`src/rtl/fifo_uart_tx_pkg.sv`:
```
// Shared state encoding and line levels for the FIFO-draining UART transmitter.
package fifo_uart_tx_pkg;

  typedef enum logic [1:0] {
    IDLE  = 2'd0,
    START = 2'd1,
    DATA  = 2'd2,
    STOP  = 2'd3
  } state_t;

  localparam logic TX_IDLE   = 1'b1;
  localparam logic START_BIT = 1'b0;

endpackage

```
`src/rtl/fifo_uart_tx_if.sv`:
```
// Show-ahead FIFO read side: the FIFO (master) presents head data and empty, the drain (slave) pops.
interface fifo_uart_tx_if #(
  parameter int WIDTH = 8
);
  logic [WIDTH-1:0] FIFO_DATA;
  logic             FIFO_EMPTY;
  logic             FIFO_RD_EN;

  modport master (output FIFO_DATA, output FIFO_EMPTY, input FIFO_RD_EN);
  modport slave  (input FIFO_DATA, input FIFO_EMPTY, output FIFO_RD_EN);
endinterface

```
`src/rtl/fifo_uart_tx_bit_timer.sv`:
```
// Serial bit-period divider: bit_end marks the last CLK cycle of each bit period.
module uart_bit_timer #(
  parameter int CLKS_PER_BIT = 16
) (
  input  logic CLK,
  input  logic RST,
  input  logic clear,
  output logic bit_end
);
  localparam int CW = (CLKS_PER_BIT > 1) ? $clog2(CLKS_PER_BIT) : 1;

  logic [CW-1:0] cnt;

  assign bit_end = (cnt == CW'(CLKS_PER_BIT - 1));

  always_ff @(posedge CLK) begin
    if (RST || clear) begin
      cnt <= '0;
    end else if (bit_end) begin
      cnt <= '0;
    end else begin
      cnt <= cnt + CW'(1);
    end
  end
endmodule

```
`src/rtl/fifo_uart_tx.sv`:
```
// Pops bytes from a show-ahead FIFO and sends each as start + LSB-first data + stop bits on TX.
module fifo_uart_tx
  import fifo_uart_tx_pkg::*;
#(
  parameter int WIDTH        = 8,
  parameter int CLKS_PER_BIT = 16,
  parameter int STOP_BITS    = 1
) (
  input  logic                 CLK,
  input  logic                 RST,
  fifo_uart_tx_if.slave        fifo,
  input  logic                 EN,
  output logic                 TX,
  output logic                 BUSY,
  output logic                 FRAME_DONE
);
  localparam int IW = $clog2(WIDTH) + 1;

  state_t           state, state_n;
  logic [WIDTH-1:0] shift, shift_n;
  logic [IW-1:0]    bit_idx, bit_idx_n;
  logic [1:0]       stop_cnt, stop_cnt_n;
  logic             bit_end, last_stop, pop, tx_n;

  uart_bit_timer #(.CLKS_PER_BIT(CLKS_PER_BIT)) u_timer (
    .CLK    (CLK),
    .RST    (RST),
    .clear  (pop),
    .bit_end(bit_end)
  );

  assign last_stop       = (state == STOP) && bit_end && (stop_cnt == 2'(STOP_BITS - 1));
  assign pop             = EN && !fifo.FIFO_EMPTY && !RST && ((state == IDLE) || last_stop);
  assign fifo.FIFO_RD_EN = pop;
  assign FRAME_DONE      = last_stop && !RST;
  assign BUSY            = (state != IDLE);

  // A pop can only happen in IDLE or the final stop cycle, so it takes priority over the state walk.
  always_comb begin
    state_n    = state;
    shift_n    = shift;
    bit_idx_n  = bit_idx;
    stop_cnt_n = stop_cnt;
    if (pop) begin
      state_n = START;
      shift_n = fifo.FIFO_DATA;
    end else begin
      case (state)
        IDLE: ;
        START: begin
          if (bit_end) begin
            state_n   = DATA;
            bit_idx_n = '0;
          end
        end
        DATA: begin
          if (bit_end) begin
            shift_n = shift >> 1;
            if (bit_idx == IW'(WIDTH - 1)) begin
              state_n    = STOP;
              stop_cnt_n = '0;
            end else begin
              bit_idx_n = bit_idx + IW'(1);
            end
          end
        end
        STOP: begin
          if (last_stop) begin
            state_n = IDLE;
          end else if (bit_end) begin
            stop_cnt_n = stop_cnt + 2'd1;
          end
        end
        default: state_n = IDLE;
      endcase
    end

    // TX is registered from the next-state view so the start bit appears the cycle after the pop.
    case (state_n)
      START:   tx_n = START_BIT;
      DATA:    tx_n = shift_n[0];
      default: tx_n = TX_IDLE;
    endcase
  end

  always_ff @(posedge CLK) begin
    if (RST) begin
      state    <= IDLE;
      shift    <= '0;
      bit_idx  <= '0;
      stop_cnt <= '0;
      TX       <= TX_IDLE;
    end else begin
      state    <= state_n;
      shift    <= shift_n;
      bit_idx  <= bit_idx_n;
      stop_cnt <= stop_cnt_n;
      TX       <= tx_n;
    end
  end
endmodule

```
`src/flat_wrapper.sv`:
```
// flat-port wrapper written by rule: the top's interface ports become plain ports
module fifo_uart_tx_flat import fifo_uart_tx_pkg::*;
#(
  parameter int WIDTH        = 8,
  parameter int CLKS_PER_BIT = 16,
  parameter int STOP_BITS    = 1
)
  (CLK, RST, EN, TX, BUSY, FRAME_DONE, fifo_FIFO_DATA, fifo_FIFO_EMPTY, fifo_FIFO_RD_EN);
  fifo_uart_tx_if #(.WIDTH(WIDTH)) fifo_i ();
  input  logic CLK;
  input  logic RST;
  input  logic EN;
  output logic TX;
  output logic BUSY;
  output logic FRAME_DONE;
  input wire logic [$bits(fifo_i.FIFO_DATA)-1:0] fifo_FIFO_DATA;
  input wire logic [$bits(fifo_i.FIFO_EMPTY)-1:0] fifo_FIFO_EMPTY;
  output wire logic [$bits(fifo_i.FIFO_RD_EN)-1:0] fifo_FIFO_RD_EN;
  assign fifo_i.FIFO_DATA = fifo_FIFO_DATA;
  assign fifo_i.FIFO_EMPTY = fifo_FIFO_EMPTY;
  assign fifo_FIFO_RD_EN = fifo_i.FIFO_RD_EN;
  fifo_uart_tx #(.WIDTH(WIDTH), .CLKS_PER_BIT(CLKS_PER_BIT), .STOP_BITS(STOP_BITS)) u_core (.CLK(CLK), .RST(RST), .fifo(fifo_i), .EN(EN), .TX(TX), .BUSY(BUSY), .FRAME_DONE(FRAME_DONE));
endmodule
```
`config.mk`:
```
export PLATFORM = ihp-sg13g2
export DESIGN_NAME = fifo_uart_tx_flat
export DESIGN_NICKNAME = d
export VERILOG_FILES = /design/src/rtl/fifo_uart_tx_pkg.sv /design/src/rtl/fifo_uart_tx_if.sv /design/src/rtl/fifo_uart_tx_bit_timer.sv /design/src/rtl/fifo_uart_tx.sv /design/src/flat_wrapper.sv
export SDC_FILE = /design/constraint.sdc
export NUM_CORES = 1
export LEC_CHECK = 0
export BUFFER_PORTS_ARGS = -buffer_cell sg13g2_buf_2
export CAP_MARGIN = 20
export CORE_AREA = 20 20 83 86
export DETAILED_ROUTE_END_ITERATION = 16
export DIE_AREA = 0 0 103 106
export GPL_TIMING_DRIVEN = 0
export HOLD_SLACK_MARGIN = 0.02
export PLACE_DENSITY = 0.77
export SLEW_MARGIN = 20
export SYNTH_ARGS = -nofsm -noshare
export SYNTH_HDL_FRONTEND = slang
export SYNTH_SLANG_ARGS = --single-unit
```
`constraint.sdc`:
```
create_clock -name CLK -period 1.4 [get_ports CLK]
set_clock_uncertainty 0.1 [all_clocks]
set_input_delay 0.07 -clock CLK [delete_from_list [all_inputs] [get_ports CLK]]
set_output_delay 0.07 -clock CLK [all_outputs]
set_load 0.05 [all_outputs]
```
==> results.sh, run 1 <==
export IMPL_status="finished clean"
export IMPL_antenna_found_initial=0
export IMPL_worstMarginPinSlew_ps=238
export IMPL_grt_usage_pct=5.34
export IMPL_hold_viol=0
export IMPL_cts_buffers=5
export IMPL_std_cell_rows=16
export IMPL_reg2reg_slack_ps=50
export IMPL_dieHeight_microns=106
export IMPL_clk_latency_ps=210
export IMPL_route_detailed_drc=0
export IMPL_setup_viol=0
export IMPL_grt_pass1_vias=1044
export IMPL_worstSetupEndpointType="register"
export IMPL_syn_area_sq_mm=0.00212
export IMPL_ys_seq_elements=21
export IMPL_routedWlPerCell_microns=21.0
export IMPL_post_route_period_util_pct=96.7
export IMPL_final_antenna_net_count=0
export IMPL_fillers=179
export IMPL_layout_drive_gt1_share_pct=20.9
export IMPL_dp_hpwl_microns=2950
export IMPL_wl_microns=4110
export IMPL_synth_avg_cell_area_sq_um=15.8
export IMPL_critical_path_class="reg -> reg"
export IMPL_max_clock_freq_mhz=739
export IMPL_clockBufferDepth=2
export IMPL_area_growth_pct=29.2
export IMPL_max_cap_viol_count=0
export IMPL_final_area_sq_mm=0.00274
export IMPL_hold_path_class="in -> reg"
export IMPL_overflow=0
export IMPL_cts_sinks=21
export IMPL_cp_arrival_ps=1330
export IMPL_leakage_uw=0.0818
export IMPL_crit_fanout=8
export IMPL_drt_iter0_markers=107
export IMPL_max_slew_margin_pct=90.5
export IMPL_clockRootBuffer="buf_2"
export IMPL_final_nets=207
export IMPL_r2r_start="u_core.u_timer.cnt[1]"
export IMPL_r2r_end="u_core.shift[4]"
export IMPL_p_per_area_mw_per_mm2=421
export IMPL_finalPower_uw=1150
export IMPL_viasPerCell=5.97
export IMPL_hp_start="RST"
export IMPL_yosys_warnings=1
export IMPL_drv_fanout=0
export IMPL_ioPinCount=16
export IMPL_clk_pin_slew_worst_paths_ps=70
export IMPL_htreeDepth=2
export IMPL_gp_congestion=0.489
export IMPL_fp_dieArea_sq_mm=0.0109
export IMPL_post_dp_cell_area_sq_mm=0.00244
export IMPL_die_w_microns=103
export IMPL_yosysSeqAreaShare_pct=48.5
export IMPL_required_ps=1380
export IMPL_tapCellCount=0
export IMPL_drt_first_pass_iters=4
export IMPL_start_kind="register"
export IMPL_vias=1170
export IMPL_core_sq_mm=0.00377
export IMPL_start_util_pct=56.2
export IMPL_period_minus_slack_ps=1350
export IMPL_grt_start_max_net_pins=9
export IMPL_grt_pass1_wl_microns=6300
export IMPL_hold_depth=4
export IMPL_synthCells=134
export IMPL_io_buffers=15
export IMPL_antenna_cells=0
export IMPL_synth_cell_types=29
export IMPL_cts_tree="done"
export IMPL_reg2reg_depth=8
export IMPL_maxSlewViolCount=0
export IMPL_worstHoldEndpoint="u_core.state[0]"
export IMPL_vdd_drop_max_mv=4.88
==> worst max-delay path by stage <==
| stage | from | end | cells after the start |
|---|---|---|---|
| after global routing | u_core.u_timer.cnt[1] | u_core.shift[4] | 8 |
| after detailed placement | u_core.u_timer.cnt[0] | u_core.shift[0] | 8 |
| final | u_core.u_timer.cnt[1] | u_core.shift[4] | 8 |
| after CTS | u_core.u_timer.cnt[3] | fifo_FIFO_RD_EN | 6 |
| after floorplan | u_core.u_timer.cnt[0] | u_core.shift[0] | 7 |
| after global placement | u_core.u_timer.cnt[0] | u_core.shift[0] | 7 |
==> report_power, final <==
part	total [uW]	internal (uW)	switching [uW]
logic	102	49.5	52.7
clock network	215	77.8	137
registers	836	828	8.00
==> flip-flops by register name, summed over array words and instances (netlist names) <==
signal	flops
u_core.TX	1
u_core.bit_idx	4
u_core.stop_cnt	2
u_core.shift	8
u_core.state	2
u_core.u_timer.cnt	4
==> what timing repair did <==
action	CTS	global route
endpoints found under the hold margin	8	0
endpoints found under the setup margin	10	10
setup buffers	3	3
gates resized for setup	6	9
hold buffers	8	0
pin swaps	1	3
==> critical path: stages, from the launching register on <==
cell	delay (ps)
dfrbpq_2	210
and4_1	180
buf_8	90
nand4_1	140
a21oi_2	140
buf_8	100
buf_4	100
a22oi_1	80
nand2_1	80
==> per-layer routing <==
| metal | global-route usage (%) | up-vias | part of all wire, % | wire length [microns] |
|---|---|---|---|---|
| Metal1 | - | 590 | - | - |
| Metal2 | 16.1 | 512 | 55 | 2280 |
| Metal3 | 6.68 | 65 | 37 | 1500 |
| Metal4 | 0 | 3 | 7.7 | 315 |
| Metal5 | 0 | - | 0.39 | 16 |
==> synthesized netlist by cell type (all sizes together) <==
master	number	area, sq um
o21ai	13	118
mux2	1	18.1
nor3	9	88.9
or3	1	12.7
a221oi	1	14.5
tiehi	1	7.26
buf	6	102
nor4	3	32.7
dfrbpq	21	1030
nor2	13	94.3
nand3	9	81.6
inv	4	21.8
xor2	2	29.0
nand4	5	54.4
nor2b	1	12.7
nand2b	5	45.4
and2	1	9.07
or2	3	30.8
xnor2	1	14.5
nand2	17	123
a22oi	6	65.1
and4	2	29.0
a21oi	9	87.1
==> final cells by class <==
class | instances | area, sq um | area share, %
Buffer | 6 | 111 | 4.04
Clock inverter | 3 | 16.3 | 0.596
Tie cell | 21 | 152 | 5.56
Clock buffer | 5 | 45.4 | 1.66
Multi-Input combinational cell | 102 | 983 | 35.9
Sequential cell | 21 | 1040 | 37.8
Timing Repair Buffer | 34 | 372 | 13.6
Inverter | 4 | 23.6 | 0.861
==> stage by stage <==
step | hold slack [ps] | setup WS [ps] | std cells | utilization [%] | setup TNS (ps)
after global routing | 96.9 | -30.8 | 196 | 72.6 | -38.1
after CTS | 81.5 | 2.59 | 193 | 70.9 | 0
final | 93.6 | 46.8 | 196 | 72.6 | 0
after floorplan | 75.8 | 152 | 154 | - | 0
after detailed placement | 151 | -112 | 174 | 64.6 | -621
after global placement | 143 | 88.4 | 169 | 63.7 | 0
==> kinds of logic after synthesis <==
kind of cell	synth area share [%]
other cells	0.342
mux	0.856
simple gates	29.0
flops	48.5
buf+inv	5.82
compound gates	13.4
xor+xnor	2.05
==> placed cells by master (no fill, tap or decap), drive strengths merged, types with 2 or more instances in the layout <==
cell type	n
nand2	17
buf	37
tiehi	21
dfrbpq	21
inv	7
nor4	3
o21ai	13
nor3	9
a21oi	9
dlygate4sd3	8
nand3	9
nand4	5
nor2	13
nand2b	5
a22oi	6
or2	3
xor2	2
and4	2
(Power assumes the default switching activity.)
==> inputs of run 2 (changes only) <==
==> constraint.sdc (replaced) <==
create_clock -name CLK -period 1.4 [get_ports CLK]
set_clock_uncertainty 0.1 [all_clocks]
set_input_delay 0.35 -clock CLK [delete_from_list [all_inputs] [get_ports CLK]]
set_output_delay 0.35 -clock CLK [all_outputs]
set_load 0.05 [all_outputs]
==> run 2 against run 1 <==
Net effect:
- the run now ends with setup timing unresolved
- sequential cell count unchanged
- clock-buffer cell count unchanged
- register-to-register slack got worse by 50 ps
- cell area increased by 0.13%
- first-iteration DRC count increased by 36%
- global-route usage increased by 0.39 points
- maximum frequency decreased by 12%
- combinational power about the same
- non-clock buffer count unchanged
- final cell count unchanged
- critical path type is now reg -> out
- largest cell class unchanged
- highest routed layer is now Metal4
==> results.sh, run 2 (synthesized netlist as in run 1, its figures left out) <==
export IMPL_max_clock_freq_mhz=649
export IMPL_drt_iter0_markers=146
export IMPL_tapCellCount=0
export IMPL_antenna_found_initial=0
export IMPL_clockBufferDepth=2
export IMPL_cp_arrival_ps=1090
export IMPL_wl_metal2_microns=2330
export IMPL_hold_viol=0
export IMPL_crit_buf_inv=2
export IMPL_post_place_ws_ps=-171
export IMPL_regMostFlops="u_core.shift"
export IMPL_area_growth_pct=29.3
export IMPL_hold_path_class="reg -> reg"
export IMPL_route_detailed_drc=0
export IMPL_p_per_area_mw_per_mm2=419
export IMPL_fin_setup_tns_ps=-221
export IMPL_hold_buffers=0
export IMPL_worstMarginPinSlew_ps=270
export IMPL_largest_reg_flops=8
export IMPL_overflow=0
export IMPL_cp_slowest_stage_delay_ps=200
export IMPL_post_route_period_util_pct=110
export IMPL_path_cells="and4_1, nand4_1, a21oi_2, buf_8, buf_16"
export IMPL_dr_wl_metal4_microns=342
export IMPL_mostFrequentLayoutCell="tiehi"
export IMPL_layout_drive_gt1_share_pct=24.5
export IMPL_core_sq_mm=0.00377
export IMPL_final_nets=207
export IMPL_p_comb_share_pct=8.7
export IMPL_antenna_cells=0
export IMPL_cpMaxStageDelayCell="dfrbpq_2"
export IMPL_clk_pin_slew_worst_paths_ps=70
export IMPL_vias=1185
export IMPL_r2r_start="u_core.u_timer.cnt[1]"
export IMPL_required_ps=950
export IMPL_die_w_microns=103
export IMPL_swShare_pct=17.3
export IMPL_maxSlewViolCount=0
export IMPL_highest_layer="Metal4"
export IMPL_dp_hpwl_microns=2820
export IMPL_fp_dieArea_sq_mm=0.0109
export IMPL_dp_cells=174
export IMPL_reg2reg_slack_ps=0
export IMPL_p_int_uw=951
export IMPL_clockRootBuffer="buf_2"
export IMPL_vdd_drop_max_mv=2.38
export IMPL_fin_ws_ps=-140
export IMPL_path_delay_family="simple AND/OR/NAND/NOR gates"
export IMPL_period_minus_slack_ps=1540
export IMPL_cts_sinks=21
export IMPL_cts_tree="done"
export IMPL_crit_fanout=2
export IMPL_start_util_pct=56.2
export IMPL_layout_cells_non_filler=196
export IMPL_dieHeight_microns=106
export IMPL_violations="setup timing"
export IMPL_grt_pass1_vias=1129
export IMPL_wl_microns=4330
export IMPL_wl_metal3_microns=1660
export IMPL_setup_viol=4
export IMPL_rsz0062_at_grt="yes"
export IMPL_max_slew_margin_pct=89.3
export IMPL_cp_startpoint="u_core.u_timer.cnt[0]"
export IMPL_grt_start_max_net_pins=9
export IMPL_reg2reg_depth=9
export IMPL_crit_end="fifo_FIFO_RD_EN"
export IMPL_r2r_end="u_core.shift[2]"
export IMPL_worst_hold_slack_ps=206
export IMPL_clk_latency_ps=200
export IMPL_htreeDepth=2
export IMPL_cts_buffers=5
export IMPL_grt_usage_pct=5.73
export IMPL_final_antenna_net_count=0
export IMPL_ioPinCount=16
export IMPL_p_sw_uw=199
export IMPL_finalPower_uw=1150
export IMPL_routedWlPerCell_microns=22.1
export IMPL_gp_congestion=0.490
export IMPL_top_regs="u_core.shift: 8 flops, u_core.bit_idx: 4 flops, u_core.u_timer.cnt: 4 flops"
export IMPL_std_cell_rows=16
export IMPL_hold_depth=2
export IMPL_final_cell_mix="21 x tiehi, 20 x buf_2, 16 x buf_1, 16 x nand2_1, 14 x dfrbpq_1"
export IMPL_status="finished with violations"
export IMPL_pwr_share_clk_pct=18.6
export IMPL_critical_path_class="reg -> out"
export IMPL_drv_fanout=0
export IMPL_drt_first_pass_iters=4
export IMPL_grt_pass1_wl_microns=6860
export IMPL_start_kind="register"
export IMPL_io_buffers=15
export IMPL_worstSetupEndpointType="output port"
export IMPL_seqPwrFrac_pct=72.6
export IMPL_viasPerCell=6.05
export IMPL_leakage_uw=0.0802
export IMPL_crit_cells=5
export IMPL_max_cap_viol_count=0
[run 2: layout make-up]
| class | instances | area (sq um) |
|---|---|---|
| tie cells | 21 | 152 |
| repair buffers | 35 | 381 |
| inverters | 4 | 23.6 |
| plain buffers | 5 | 87.1 |
| clock inverters | 3 | 16.3 |
| multi-input cells | 102 | 996 |
| flip-flops and latches | 21 | 1040 |
| clock buffers | 5 | 45.4 |
| fillers | 181 | 1030 |
[run 2: worst min-delay path by stage]
stage,startpoint,end,slack [ps]
after floorplan,u_core.shift[1],u_core.shift[1],160
after global placement,u_core.shift[2],u_core.shift[2],180
after detailed placement,u_core.shift[3],u_core.shift[3],190
after CTS,u_core.shift[3],u_core.shift[3],210
after global routing,fifo_FIFO_DATA[7],u_core.shift[7],200
final,u_core.shift[4],u_core.shift[4],210
[run 2: power by group through the flow]
stage          registers, uW  clock network (uW)  logic (uW)
2_1_floorplan            851                   0        49.4
3_3_place_gp             851                   0        73.1
3_5_place_dp             852                   0        76.1
4_1_cts                  834                 221        90.4
5_1_grt                  833                 248         109
6_report                 835                 214         100
[run 2: metal layers]
metal   vias to the layer above  GRT usage, %
Metal2                      527          16.8
Metal1                      593             -
Metal5                        -             0
Metal3                       65          7.54
Metal4                        0        0.0460
[run 2: repair_timing]
| action | 4_1_cts | 5_1_grt |
|---|---|---|
| cloned | 0 | 0 |
| setup buffers | 8 | 8 |
| gates resized for setup | 20 | 10 |
| pin swaps | 4 | 7 |
| setup endpoints to repair | 11 | 12 |
[run 2: stage by stage]
stage / area, sq um / util (%)
finish: 2740 / 72.7
CTS: 2670 / 70.8
floorplan: 2270 / -
detailed placement: 2440 / 64.7
global placement: 2410 / 63.7
global route: 2740 / 72.7
[run 2: worst register-to-register path, stage delays in order (launching register included)]
cell and delay [ps]:
dfrbpq_2 200, buf_1 110, nand4_1 120, buf_2 110
buf_2 130, nor2_2 130, o21ai_1 190, buf_1 120
nand3_1 50, nand2_1 60
